==> config.mk <==
export PLATFORM = asap7
export DESIGN_NAME = keypad_entry
export DESIGN_NICKNAME = d
export VERILOG_FILES = /design/src/rtl/keypad_entry.sv
export SDC_FILE = /design/constraint.sdc
export NUM_CORES = 1
export LEC_CHECK = 0
export ABC_AREA = 1
export CORE_ASPECT_RATIO = 1.25
export CORE_MARGIN = 1
export CORE_UTILIZATION = 50
export CORNER = BC
export CTS_BUF_LIST = BUFx4_ASAP7_75t_R BUFx8_ASAP7_75t_R
export DETAILED_ROUTE_END_ITERATION = 8
export DONT_BUFFER_PORTS = 1
export MAX_ROUTING_LAYER = M5
export PLACE_DENSITY = 0.69
export SYNTH_ARGS = -nofsm -noshare
export SYNTH_HDL_FRONTEND = slang
export SYNTH_SLANG_ARGS = --single-unit
==> constraint.sdc <==
# times in ps, capacitances in fF
create_clock -name CLK -period 642 [get_ports CLK]
set_clock_uncertainty 15 [all_clocks]
set_input_delay 192.6 -clock CLK [delete_from_list [all_inputs] [get_ports CLK]]
set_output_delay 192.6 -clock CLK [all_outputs]
set_load 5 [all_outputs]
==> src/rtl/keypad_entry.sv <==
// 4x3 key matrix scanner with per-scan debounce, decoding and decimal-to-binary
// digit entry. '*' clears the entry, '#' commits it to VALUE.
module keypad_entry #(
    parameter int SCAN_DIV       = 1000,
    parameter int DEBOUNCE_SCANS = 4,
    parameter int MAX_DIGITS     = 8
) (
    input  logic        CLK,
    input  logic        RST,
    input  logic [3:0]  KEY_ROW,
    output logic [2:0]  KEY_COL,
    output logic [3:0]  KEY_CODE,
    output logic        KEY_PULSE,
    output logic [31:0] ENTRY_VALUE,
    output logic        ENTRY_FULL,
    output logic [31:0] VALUE,
    output logic        VALID
);

    localparam int DIV_W = (SCAN_DIV > 1) ? $clog2(SCAN_DIV) : 1;
    localparam int DB_W  = $clog2(DEBOUNCE_SCANS + 1);

    localparam logic [3:0] CODE_NONE  = 4'hF;
    localparam logic [3:0] CODE_MULTI = 4'hE;
    localparam logic [3:0] CODE_STAR  = 4'd10;
    localparam logic [3:0] CODE_HASH  = 4'd11;

    typedef enum logic {RELEASED, PRESSED} state_t;

    state_t            state, state_nxt;
    logic [3:0]        row_p0, row_p1;
    logic [DIV_W-1:0]  dwell;
    logic [1:0]        col;
    logic [1:0]        acc_cnt;
    logic [3:0]        acc_code;
    logic [3:0]        prev_result;
    logic [DB_W-1:0]   stable_cnt, stable_nxt;
    logic [DB_W-1:0]   rel_cnt, rel_nxt;
    logic [3:0]        digit_cnt, digit_nxt;
    logic [31:0]       entry_nxt;
    logic              accept, commit;

    logic              sample, scan_done, result_is_key;
    logic [3:0]        low;
    logic [2:0]        low_n, low_sum;
    logic [1:0]        base_cnt, scan_cnt;
    logic [3:0]        base_code, scan_code, result;

    function automatic logic [3:0] key_map(input logic [1:0] r, input logic [1:0] c);
        logic [3:0] k;
        if (r == 2'd3) begin
            case (c)
                2'd0:    k = CODE_STAR;
                2'd1:    k = 4'd0;
                default: k = CODE_HASH;
            endcase
        end else begin
            k = {2'b00, r} * 4'd3 + {2'b00, c} + 4'd1;
        end
        return k;
    endfunction

    function automatic logic [2:0] ones4(input logic [3:0] v);
        return {2'b00, v[0]} + {2'b00, v[1]} + {2'b00, v[2]} + {2'b00, v[3]};
    endfunction

    function automatic logic [1:0] first_low(input logic [3:0] v);
        logic [1:0] idx;
        idx = 2'd0;
        for (int i = 3; i >= 0; i--) begin
            if (v[i]) idx = 2'(i);
        end
        return idx;
    endfunction

    assign KEY_COL = (col == 2'd0) ? 3'b110 : (col == 2'd1) ? 3'b101 : 3'b011;

    // Per-column contribution to the scan result; accumulation restarts at column 0.
    always_comb begin
        sample    = (dwell == DIV_W'(SCAN_DIV - 1));
        scan_done = sample && (col == 2'd2);
        low       = ~row_p1;
        low_n     = ones4(low);
        base_cnt  = (col == 2'd0) ? 2'd0 : acc_cnt;
        base_code = (col == 2'd0) ? CODE_NONE : acc_code;
        low_sum   = {1'b0, base_cnt} + low_n;
        scan_cnt  = (low_sum > 3'd1) ? 2'd2 : low_sum[1:0];
        scan_code = (base_cnt == 2'd0 && low_n == 3'd1) ? key_map(first_low(low), col) : base_code;
        result    = (scan_cnt == 2'd0) ? CODE_NONE :
                    (scan_cnt == 2'd1) ? scan_code : CODE_MULTI;
        result_is_key = (result < 4'd12);
    end

    always_comb begin
        state_nxt  = state;
        stable_nxt = stable_cnt;
        rel_nxt    = rel_cnt;
        accept     = 1'b0;
        if (scan_done) begin
            case (state)
                RELEASED: begin
                    if (result_is_key && result == prev_result)
                        stable_nxt = stable_cnt + DB_W'(1);
                    else
                        stable_nxt = result_is_key ? DB_W'(1) : '0;
                    if (stable_nxt == DB_W'(DEBOUNCE_SCANS)) begin
                        accept     = 1'b1;
                        state_nxt  = PRESSED;
                        stable_nxt = '0;
                    end
                end
                default: begin
                    rel_nxt = (result == CODE_NONE) ? rel_cnt + DB_W'(1) : '0;
                    if (rel_nxt == DB_W'(DEBOUNCE_SCANS)) begin
                        state_nxt = RELEASED;
                        rel_nxt   = '0;
                    end
                end
            endcase
        end
    end

    // x*10 + d as shift-add keeps the datapath free of a multiplier.
    always_comb begin
        entry_nxt = ENTRY_VALUE;
        digit_nxt = digit_cnt;
        commit    = 1'b0;
        if (accept) begin
            if (result <= 4'd9) begin
                if (digit_cnt < 4'(MAX_DIGITS)) begin
                    entry_nxt = (ENTRY_VALUE << 3) + (ENTRY_VALUE << 1) + {28'd0, result};
                    digit_nxt = digit_cnt + 4'd1;
                end
            end else if (result == CODE_STAR) begin
                entry_nxt = '0;
                digit_nxt = '0;
            end else if (result == CODE_HASH) begin
                commit    = 1'b1;
                entry_nxt = '0;
                digit_nxt = '0;
            end
        end
    end

    always_ff @(posedge CLK) begin
        if (RST) state <= RELEASED;
        else     state <= state_nxt;
    end

    always_ff @(posedge CLK) begin
        if (RST) begin
            row_p0      <= 4'hF;
            row_p1      <= 4'hF;
            dwell       <= '0;
            col         <= 2'd0;
            acc_cnt     <= 2'd0;
            acc_code    <= CODE_NONE;
            prev_result <= CODE_NONE;
            stable_cnt  <= '0;
            rel_cnt     <= '0;
            KEY_CODE    <= CODE_NONE;
            KEY_PULSE   <= 1'b0;
            ENTRY_VALUE <= '0;
            digit_cnt   <= '0;
            ENTRY_FULL  <= 1'b0;
            VALUE       <= '0;
            VALID       <= 1'b0;
        end else begin
            row_p0 <= KEY_ROW;
            row_p1 <= row_p0;
            if (sample) begin
                dwell    <= '0;
                col      <= (col == 2'd2) ? 2'd0 : col + 2'd1;
                acc_cnt  <= scan_cnt;
                acc_code <= scan_code;
            end else begin
                dwell <= dwell + DIV_W'(1);
            end
            if (scan_done) prev_result <= result;
            stable_cnt  <= stable_nxt;
            rel_cnt     <= rel_nxt;
            KEY_PULSE   <= accept;
            if (accept) KEY_CODE <= result;
            ENTRY_VALUE <= entry_nxt;
            digit_cnt   <= digit_nxt;
            ENTRY_FULL  <= (digit_nxt == 4'(MAX_DIGITS));
            VALID       <= commit;
            if (commit) VALUE <= ENTRY_VALUE;
        end
    end

endmodule

==> results of run 1 <==
==> kinds of logic after synthesis <==
group / after synthesis
simple gates: 350
xor+xnor: 73
compound gates: 311
buf+inv: 227
flops: 112
fa+ha+maj: 5
==> where the power goes <==
part,internal [W],leakage [nW],switching (W)
combinational,0.0000190,65.0,0.0000436
sequential,0.000262,17.7,0.00000160
clock,0.0000542,1.21,0.0000886
==> worst max-delay path: stages (launching register included) <==
cell      delay, ps
DFFHQNx1         59
FAx1             71
XOR2x2           39
NOR2x1           19
NAND2x2          20
OAI21x1          18
NAND2x2          23
FAx1             53
FAx1             38
NAND2x1          20
OAI21x1          15
AO21x1           25
AOI21x1          18
INVx1            15
AND2x2           19
NOR2x1           10
INVx1            11
NAND2x1           9
AND3x1           20
OAI21x1           8
AOI21x1          12
==> state kept, by name (all words and copies together), names as in the netlist <==
name	cells
KEY_PULSE	1
acc_cnt	2
dwell	10
rel_cnt	3
digit_cnt	4
VALID	1
row_p0	4
row_p1	4
acc_code	4
col	2
VALUE	32
prev_result	4
KEY_CODE	4
stable_cnt	3
state	1
ENTRY_FULL	1
ENTRY_VALUE	32
==> area by class of cell <==
cell class              count  area, µm²
fillers                  1285      121.4
well taps                 130      3.791
multi-input cells         739      82.60
flip-flops and latches    112      32.66
repair buffers              8     0.8165
inverters                 167      7.363
clock inverters             2     0.1895
clock buffers              13      1.400
==> metal layers <==
layer | GRT usage, % | wire (µm)
M2 | 19.72 | 933
M3 | 21.92 | 1360
M4 | 2.243 | 144
M5 | 2.226 | 78
M6 | - | 0
M7 | - | 0
==> cells in the mapped netlist, drive strengths merged, types with 4 or more instances <==
cell / count / share of area (%)
XNOR2: 5 / 0.63
OAI21: 67 / 6.1
NOR3: 4 / 0.50
AOI22: 4 / 0.46
AND3: 33 / 2.3
AOI21: 105 / 9.6
OA21: 9 / 0.72
NAND3: 62 / 8.0
OR2: 5 / 0.34
AO21: 111 / 7.6
XOR2: 68 / 8.6
OA211: 4 / 0.37
NOR2: 74 / 5.3
BUF: 60 / 3.9
NAND2: 86 / 6.1
INV: 167 / 5.8
DFFHQN: 112 / 26
OR4: 10 / 0.80
FA: 5 / 0.80
AND2: 69 / 4.7
==> per-stage QoR <==
step / total power, W / worst slack [ps] / cells / hold slack (ps) / utilization [%]
final: 0.0004689 / 90.69 / 1171 / 15.90 / 51.49
after global placement: 0.0003368 / 97.62 / 1156 / 18.72 / 50.85
after CTS: 0.0004710 / 91.58 / 1171 / 17.23 / 51.49
after floorplan: 0.0003365 / 123.8 / 1078 / 15.38 / -
after detailed placement: 0.0003371 / 93.72 / 1156 / 17.51 / 50.85
after global routing: 0.0004806 / 64.76 / 1171 / 18.02 / 51.49
==> worst max-delay path by stage <==
stage | cells after the start | endpoint | slack [ps]
CTS | 20 | ENTRY_VALUE[16]$_SDFFE_PP0P_ | 92
floorplan | 21 | ENTRY_VALUE[24]$_SDFFE_PP0P_ | 124
global route | 20 | ENTRY_VALUE[16]$_SDFFE_PP0P_ | 65
finish | 20 | ENTRY_VALUE[16]$_SDFFE_PP0P_ | 91
detailed placement | 21 | ENTRY_VALUE[24]$_SDFFE_PP0P_ | 94
global placement | 21 | ENTRY_VALUE[24]$_SDFFE_PP0P_ | 98
==> cells in the final DEF (no fill, tap or decap), drive strengths merged <==
cell type,count
OAI22,3
NAND3,62
OA21,9
AOI221,2
OR2,5
OR3,3
FA,5
DFFHQN,112
AND4,3
AO21,111
AOI21,105
AOI211,2
AO32,1
OA211,4
OAI21,67
NAND2,86
OR4,10
AO221,2
NOR3,4
XOR2,68
AND3,33
AOI22,4
INV,169
XNOR2,5
AO22,1
BUF,21
AND2,69
AND5,1
NOR2,74
==> metrics.txt, run 1 <==
status complete, no violations; Critical path origin row_p1[1]$_SDFF_PP1_; Setup violations, final 0; wire per inst around 2.1 µm; setup_tns 0 ps; mean post-synth cell area 0.1183 µm²; largest family of logic cells by synthesized area simple AND/OR/NAND/NOR gates; overall global routing resource usage 12.50%; core area 250.2 µm²; Critical R2R Launch row_p1[1]$_SDFF_PP1_; Critical Path Sink Type flop; design area roughly 130 µm²; simple-gate share of the synthesized area 28.52%; Initial Util 50.98%; Period minus WS final roughly 550 ps; clock sinks 112; final WL 2.516 mm; complex-gate fraction of the synthesized area about a quarter; Die W 16.29 µm; Die ar. 323.4 µm²; Async S/R FF share, synth 0%; first-pass GRT wire length 3.957 mm; FF-to-FF path depth 20; post-synthesis sequential area ratio 25.61%; Setup crit start kind flop; Setup CP Type flop to flop; via count between 8000 and 9000; Distinct cells, synth 37; #FFs+latches synth 112; Cell Rows 65; Hold Path Origin row_p0[1]$_SDFF_PP1_; Skew-Pair Late Insertion Delay 52 ps; relative slew slack 47.18%; vias in the first global route 7870; fraction of layout cells with a size suffix above 1 about a fifth; GP Congestion 0.6473; placed cell areas 127.2 µm²; Pwr Density 3640 nW/µm²; Mapped Area 127.5 µm²; CP required 667 ps; n_diodes 0; Slew @ Worst Pin about 170 ps; Max Root-Sink Buffers 2; area share of xor/xnor cells in the synthesized design 9.191%; post-CTS setup buffer count 0; Port Buffer Count 0; Final period util 85.87%; hold endpoint row_p1[1]$_SDFF_PP1_; R2R Setup Slk 91 ps; critical path arrival 576 ps; TritonRoute pass-1 iters 3; worst hold-check path type flop to flop; CTS root buf BUFx4; Slew Viols, Final 0; Synth Instances between 1000 and 1500; clock-pin slew on the worst setup and hold paths roughly 23 ps; drc violations 0; synthesized-area fraction occupied by adder cells less than 1%; drt via density 7.037; Iter 0 DRT Violations 132; hpwl dp 1.959 mm; nets@finish 1048; Die H 19.86 µm; FMAX 1814 MHz; Final Hold Fails 0; largest net degree at the start of global routing 76; Max Cap Violations 0; Min-Delay Path Depth 1; RSZ-0062 raised after global routing false; YS warnings 1; CTS tree done; worst-path fanout max 8; gr ovfl total 0; CTS H-tree lvls 3; post-route ant nets 0; I/O pin total 80; hold bufs inserted after CTS 0; PostCTS Resize Cnt 0; Lkg Pwr 83.93 nW; Max VDD drop 1.158 mV; syn_nets 1089; reg2reg end ENTRY_VALUE[16]$_SDFFE_PP0P_; TritonCTS buffer count 9; Layout area overhead 0.9942%; most frequently used flop master after synthesis DFFHQNx1
Power figures use the tool's default switching activity.
==> run 2: changes to the inputs <==
--- a/config.mk
+++ b/config.mk
@@ -10,7 +10,7 @@
 export CORE_MARGIN = 1
 export CORE_UTILIZATION = 50
 export CORNER = BC
-export CTS_BUF_LIST = BUFx4_ASAP7_75t_R BUFx8_ASAP7_75t_R
+export CTS_BUF_LIST = BUFx4_ASAP7_75t_R
 export DETAILED_ROUTE_END_ITERATION = 8
 export DONT_BUFFER_PORTS = 1
 export MAX_ROUTING_LAYER = M5
==> metrics.txt, run 2 (synthesis results as in run 1) <==
hold bufs inserted after CTS 0 (unchanged); CP required 667 ps (about the same); highest-count cells in the layout ignoring fill and taps INVx1 (163), DFFHQNx1 (112), AO21x1 (111); Lkg Pwr 83.81 nW (-0.14%); Max VDD drop 1.148 mV (-0.86%); switching share of power 29.02% (+0.50 points); setup_tns 0 ps (unchanged); Clock Power Share 29.6% (-0.8 points); Largest regs ENTRY_VALUE: 32 flops, VALUE: 32 flops, dwell: 10 flops; Min Hold Slack 15.85 ps (-0.04580 ps); GP Congestion 0.6473 (unchanged); sequential share of power 56.9% (+0.7 points); wire per inst 2.150 µm (about the same); CTS root buf BUFx4; Setup crit start kind flop; first-pass GRT wire length 3.959 mm (about the same); hpwl dp 1.959 mm (unchanged); Psw 0.0001344 W (+0.50%); worst hold-check path type flop to flop; n_diodes 0 (unchanged); Critical Path Sink Type flop; Max Cap Violations 0 (unchanged); RSZ-0062 raised after global routing false; Skew-Pair Late Insertion Delay 52 ps (about the same); clock-pin slew on the worst setup and hold paths 23 ps (about the same); Die H 19.86 µm (unchanged); post-CTS setup buffer count 0 (unchanged); Layout area overhead 0.9032% (about the same); Setup violations, final 0 (unchanged); PostCTS Resize Cnt 0 (unchanged); via count 8277 (+0.45%); Initial Util 50.98% (unchanged); TritonCTS buffer count 9 (unchanged); I/O pin total 80 (unchanged); Slew Viols, Final 0 (unchanged); Port Buffer Count 0 (unchanged); gr ovfl total 0 (unchanged); Slew @ Worst Pin 170.1 ps (+1.038 ps); final WL 2.518 mm (about the same); P_int 0.0003286 W (-1.9%); Final Hold Fails 0 (unchanged); fraction of layout cells with a size suffix above 1 18.83% (unchanged); Filler cells 1287 (+0.16%); combinational power share 13.5% (about the same); Final period util 85.91% (about the same); status complete, no violations; worst-path fanout max 8 (unchanged); Max Root-Sink Buffers 2 (unchanged); commonest non-fill, non-tap cell in the layout INVx1; critical path arrival 577 ps (about the same); CTS tree done; Cell Rows 65 (unchanged); Die ar. 323.4 µm² (unchanged); TritonRoute pass-1 iters 3 (unchanged); nets@finish 1048 (unchanged); overall global routing resource usage 12.52% (+0.017 points); Period minus WS final 551.6 ps (+0.2438 ps); FMAX 1813 MHz (about the same); relative slew slack 46.85% (-0.32 points); drt via density 7.068 (+0.45%); Setup CP Type flop to flop; Pwr Density 3599 nW/µm² (-1.1%); vias in the first global route 7870 (unchanged); post-route ant nets 0 (unchanged); largest net degree at the start of global routing 76 (unchanged); CTS H-tree lvls 3 (unchanged); core area 250.2 µm² (unchanged); R2R Setup Slk 90 ps (about the same); Iter 0 DRT Violations 133 (+0.76%); drc violations 0 (unchanged); Die W 16.29 µm (unchanged); clock sinks 112 (unchanged)
==> run 2: cell types whose count changed in the layout (fill, tap and decap cells not counted) <==
cell,change
BUFx8,-1
INVx2,+1
==> run 2: worst paths after layout <==
check                                           from                      endpoint  cells after the start
worst min register to register  row_p0[1]$_SDFF_PP1_          row_p1[1]$_SDFF_PP1_                      1
worst max-delay path            row_p1[1]$_SDFF_PP1_  ENTRY_VALUE[16]$_SDFFE_PP0P_                     20
worst min-delay path            row_p0[1]$_SDFF_PP1_          row_p1[1]$_SDFF_PP1_                      1
worst max register to register  row_p1[1]$_SDFF_PP1_  ENTRY_VALUE[16]$_SDFFE_PP0P_                     20
==> run 2: power by group through the flow <==
stage | Clock (W) | Sequential, W | Combinational, W
6_report | 0.000137 | 0.000264 | 0.0000627
5_1_grt | 0.000146 | 0.000264 | 0.0000654
4_1_cts | 0.000139 | 0.000264 | 0.0000628
3_5_place_dp | 0 | 0.000274 | 0.0000627
3_3_place_gp | 0 | 0.000274 | 0.0000624
2_1_floorplan | 0 | 0.000274 | 0.0000625
==> run 2: final cells by class <==
type	count	area, µm²	share of cell area (%)
clock inverter	3	0.2479	0.1926
sequential	112	32.66	25.38
inverter	167	7.363	5.721
timing repair buffer	8	0.8165	0.6344
clock buffer	12	1.225	0.9516
multi-input combinational	739	82.60	64.18
tap	130	3.791	2.946
==> run 2: stage by stage <==
stage	cell area (µm²)	power (W)	instances	util (%)	setup slack (ps)
floorplan	127.5	0.0003365	1078	-	123.8
global placement	127.2	0.0003368	1156	50.85	97.62
detailed placement	127.2	0.0003371	1156	50.85	93.72
CTS	128.7	0.0004650	1171	51.44	91.58
global route	128.7	0.0004747	1171	51.44	64.76
finish	128.7	0.0004631	1171	51.44	90.45
==> run 2: worst max-delay path, stage by stage (launching register included) <==
cell and delay [ps]:
DFFHQNx1 59, FAx1 71, XOR2x2 39, NOR2x1 19, NAND2x2 20, OAI21x1 18
NAND2x2 22, FAx1 53, FAx1 38, NAND2x1 20, OAI21x1 15, AO21x1 25
AOI21x1 17, INVx1 15, AND2x2 19, NOR2x1 10, INVx1 11, NAND2x1 9
AND3x1 20, OAI21x1 8, AOI21x1 12
==> run 2: metal layers <==
layer | GRT usage [%] | wire length, µm | up-vias
M1 | - | - | 3380
M2 | 19.72 | 931 | 4548
M3 | 21.92 | 1365 | 274
M4 | 2.243 | 142 | 75
M5 | 2.302 | 79 | 0
M6 | - | 0 | 0
M7 | - | 0 | -
==> run 3: changes to the inputs <==
--- a/config.mk
+++ b/config.mk
@@ -6,15 +6,14 @@
 export NUM_CORES = 1
 export LEC_CHECK = 0
 export ABC_AREA = 1
-export CORE_ASPECT_RATIO = 1.25
 export CORE_MARGIN = 1
-export CORE_UTILIZATION = 50
+export CORE_UTILIZATION = 40
 export CORNER = BC
 export CTS_BUF_LIST = BUFx4_ASAP7_75t_R
 export DETAILED_ROUTE_END_ITERATION = 8
 export DONT_BUFFER_PORTS = 1
 export MAX_ROUTING_LAYER = M5
-export PLACE_DENSITY = 0.69
+export PLACE_DENSITY = 0.58
 export SYNTH_ARGS = -nofsm -noshare
 export SYNTH_HDL_FRONTEND = slang
 export SYNTH_SLANG_ARGS = --single-unit
==> metrics.txt, run 3 (synthesis results as in run 1) <==
Slew @ Worst Pin 167.7 ps (-2.352 ps); Pwr Density 3609 nW/µm² (+0.28%); Skew-Pair Late Insertion Delay 55 ps (+2 ps); vias in the first global route 7746 (-1.6%); RSZ-0062 raised after global routing false; Max VDD drop 1.319 mV (+15%); Setup crit start kind flop; Initial Util 40.78% (-10 points); Max Root-Sink Buffers 2 (unchanged); TritonRoute pass-1 iters 4 (+1); drc violations 0 (unchanged); Final period util 87.15% (+1.2 points); Filler cells 1571 (+22%); placed cell areas 127.4 µm² (+0.10%); CTS H-tree lvls 3 (unchanged); Iter 0 DRT Violations 166 (+25%); clock-pin slew on the worst setup and hold paths 26 ps (+3 ps); R2R Setup Slk 82 ps (-8 ps); critical path arrival 586 ps (+10 ps); status complete, no violations; via count 8240 (-0.45%); Slew Viols, Final 0 (unchanged); M2 Usage GRT 18.80% (-0.92 points); post-CTS setup buffer count 0 (unchanged); overall global routing resource usage 10.93% (-1.6 points); Critical Path Sink Type flop; busiest grt layer M2; TritonCTS buffer count 9 (unchanged); final WL 2.643 mm (+5.0%); worst hold-check path type flop to flop; drt via density 7.019 (-0.70%); Setup CP Type flop to flop; n_diodes 0 (unchanged); fin util 41.27% (-10 points); Die W 19.86 µm (+22%); Largest regs ENTRY_VALUE: 32 flops, VALUE: 32 flops, dwell: 10 flops; Period minus WS final 559.5 ps (+7.970 ps); Layout area overhead 1.189%; setup_tns 0 ps (unchanged); first-pass GRT wire length 4.130 mm (+4.3%); FMAX 1787 MHz (-1.4%); GP Congestion 0.6294 (-2.8%); Setup violations, final 0 (unchanged); Port Buffer Count 0 (unchanged); Lkg Pwr 84.04 nW (+0.28%); I/O pin total 80 (unchanged); Final Hold Fails 0 (unchanged); Die H 19.86 µm (unchanged); clock sinks 112 (unchanged); Max Cap Violations 0 (unchanged); Min Hold Slack 15.17 ps (-0.6810 ps); fraction of layout cells with a size suffix above 1 19.16% (+0.33 points); gr ovfl total 0 (unchanged); CTS tree done; highest-count cells in the layout ignoring fill and taps INVx1 (162), DFFHQNx1 (112), AO21x1 (111); Die ar. 394.3 µm² (+22%); M4 usage in global routing 2.493% (+0.25 points); hpwl dp 2.048 mm (+4.6%); worst-path fanout max 8 (unchanged); largest net degree at the start of global routing 76 (unchanged); wire per inst 2.251 µm (+4.7%); Global Route M3 Usage 17.40% (-4.5 points); relative slew slack 47.59% (+0.74 points); hold bufs inserted after CTS 0 (unchanged); core area 312.7 µm² (+25%); PostCTS Resize Cnt 0 (unchanged); post-route ant nets 0 (unchanged); nets@finish 1050 (+0.19%); CTS root buf BUFx4; CP required 669 ps (+2 ps); commonest non-fill, non-tap cell in the layout INVx1; design area 129.1 µm² (+0.28%); Cell Rows 65 (unchanged)
[run 3: cell count changes in the layout (fill, tap and decap cells not counted), sizes merged]
cell,before,now
INV,170,173
BUF,20,19
CKINVDC,0,1
[run 3: metal layers]
layer	routed length (µm)	vias up
M1	-	3386
M2	1072	4469
M3	1307	309
M4	189	76
M5	74	0
M6	0	0
M7	0	-
[run 3: path summary, 6_finish.rpt]
path | startpoint | to | cells past startpoint
worst max-delay path | row_p1[1]$_SDFF_PP1_ | ENTRY_VALUE[16]$_SDFFE_PP0P_ | 20
worst min-delay path | row_p0[3]$_SDFF_PP1_ | row_p1[3]$_SDFF_PP1_ | 1
worst max register to register | row_p1[1]$_SDFF_PP1_ | ENTRY_VALUE[16]$_SDFFE_PP0P_ | 20
worst min register to register | row_p0[3]$_SDFF_PP1_ | row_p1[3]$_SDFF_PP1_ | 1
[run 3: area by class of cell]
type	count	area [µm²]	area share, %
Tap cell	130	3.791	2.937
Clock buffer	9	0.9185	0.7117
Multi-Input combinational cell	739	82.60	64.00
Timing Repair Buffer	10	0.9331	0.7230
Sequential cell	112	32.66	25.31
Clock inverter	7	0.7873	0.6100
Inverter	167	7.377	5.716
[run 3: per-stage QoR]
step	setup slack, ps	power (W)	std cells
global route	66.51	0.0004795	1174
CTS	84.75	0.0004688	1174
finish	82.48	0.0004658	1174
floorplan	123.8	0.0003365	1078
detailed placement	87.20	0.0003371	1158
global placement	93.68	0.0003369	1158
[run 3: report_power, final]
part / switching (W) / internal, W
clock network: 0.0000986 / 0.0000407
logic: 0.0000440 / 0.0000188
registers: 0.00000156 / 0.000262
total: 0.000144 / 0.000322
[run 3: critical path, cell delays in order, from the launching register on]
cell	delay (ps)
DFFHQNx1	59
FAx1	74
XOR2x2	39
NOR2x1	19
NAND2x2	20
OAI21x1	18
NAND2x2	23
FAx1	54
FAx1	39
NAND2x1	20
OAI21x1	15
AO21x1	25
AOI21x1	18
INVx1	15
AND2x2	19
NOR2x1	10
INVx1	12
NAND2x1	9
AND3x1	20
OAI21x1	8
AOI21x1	12
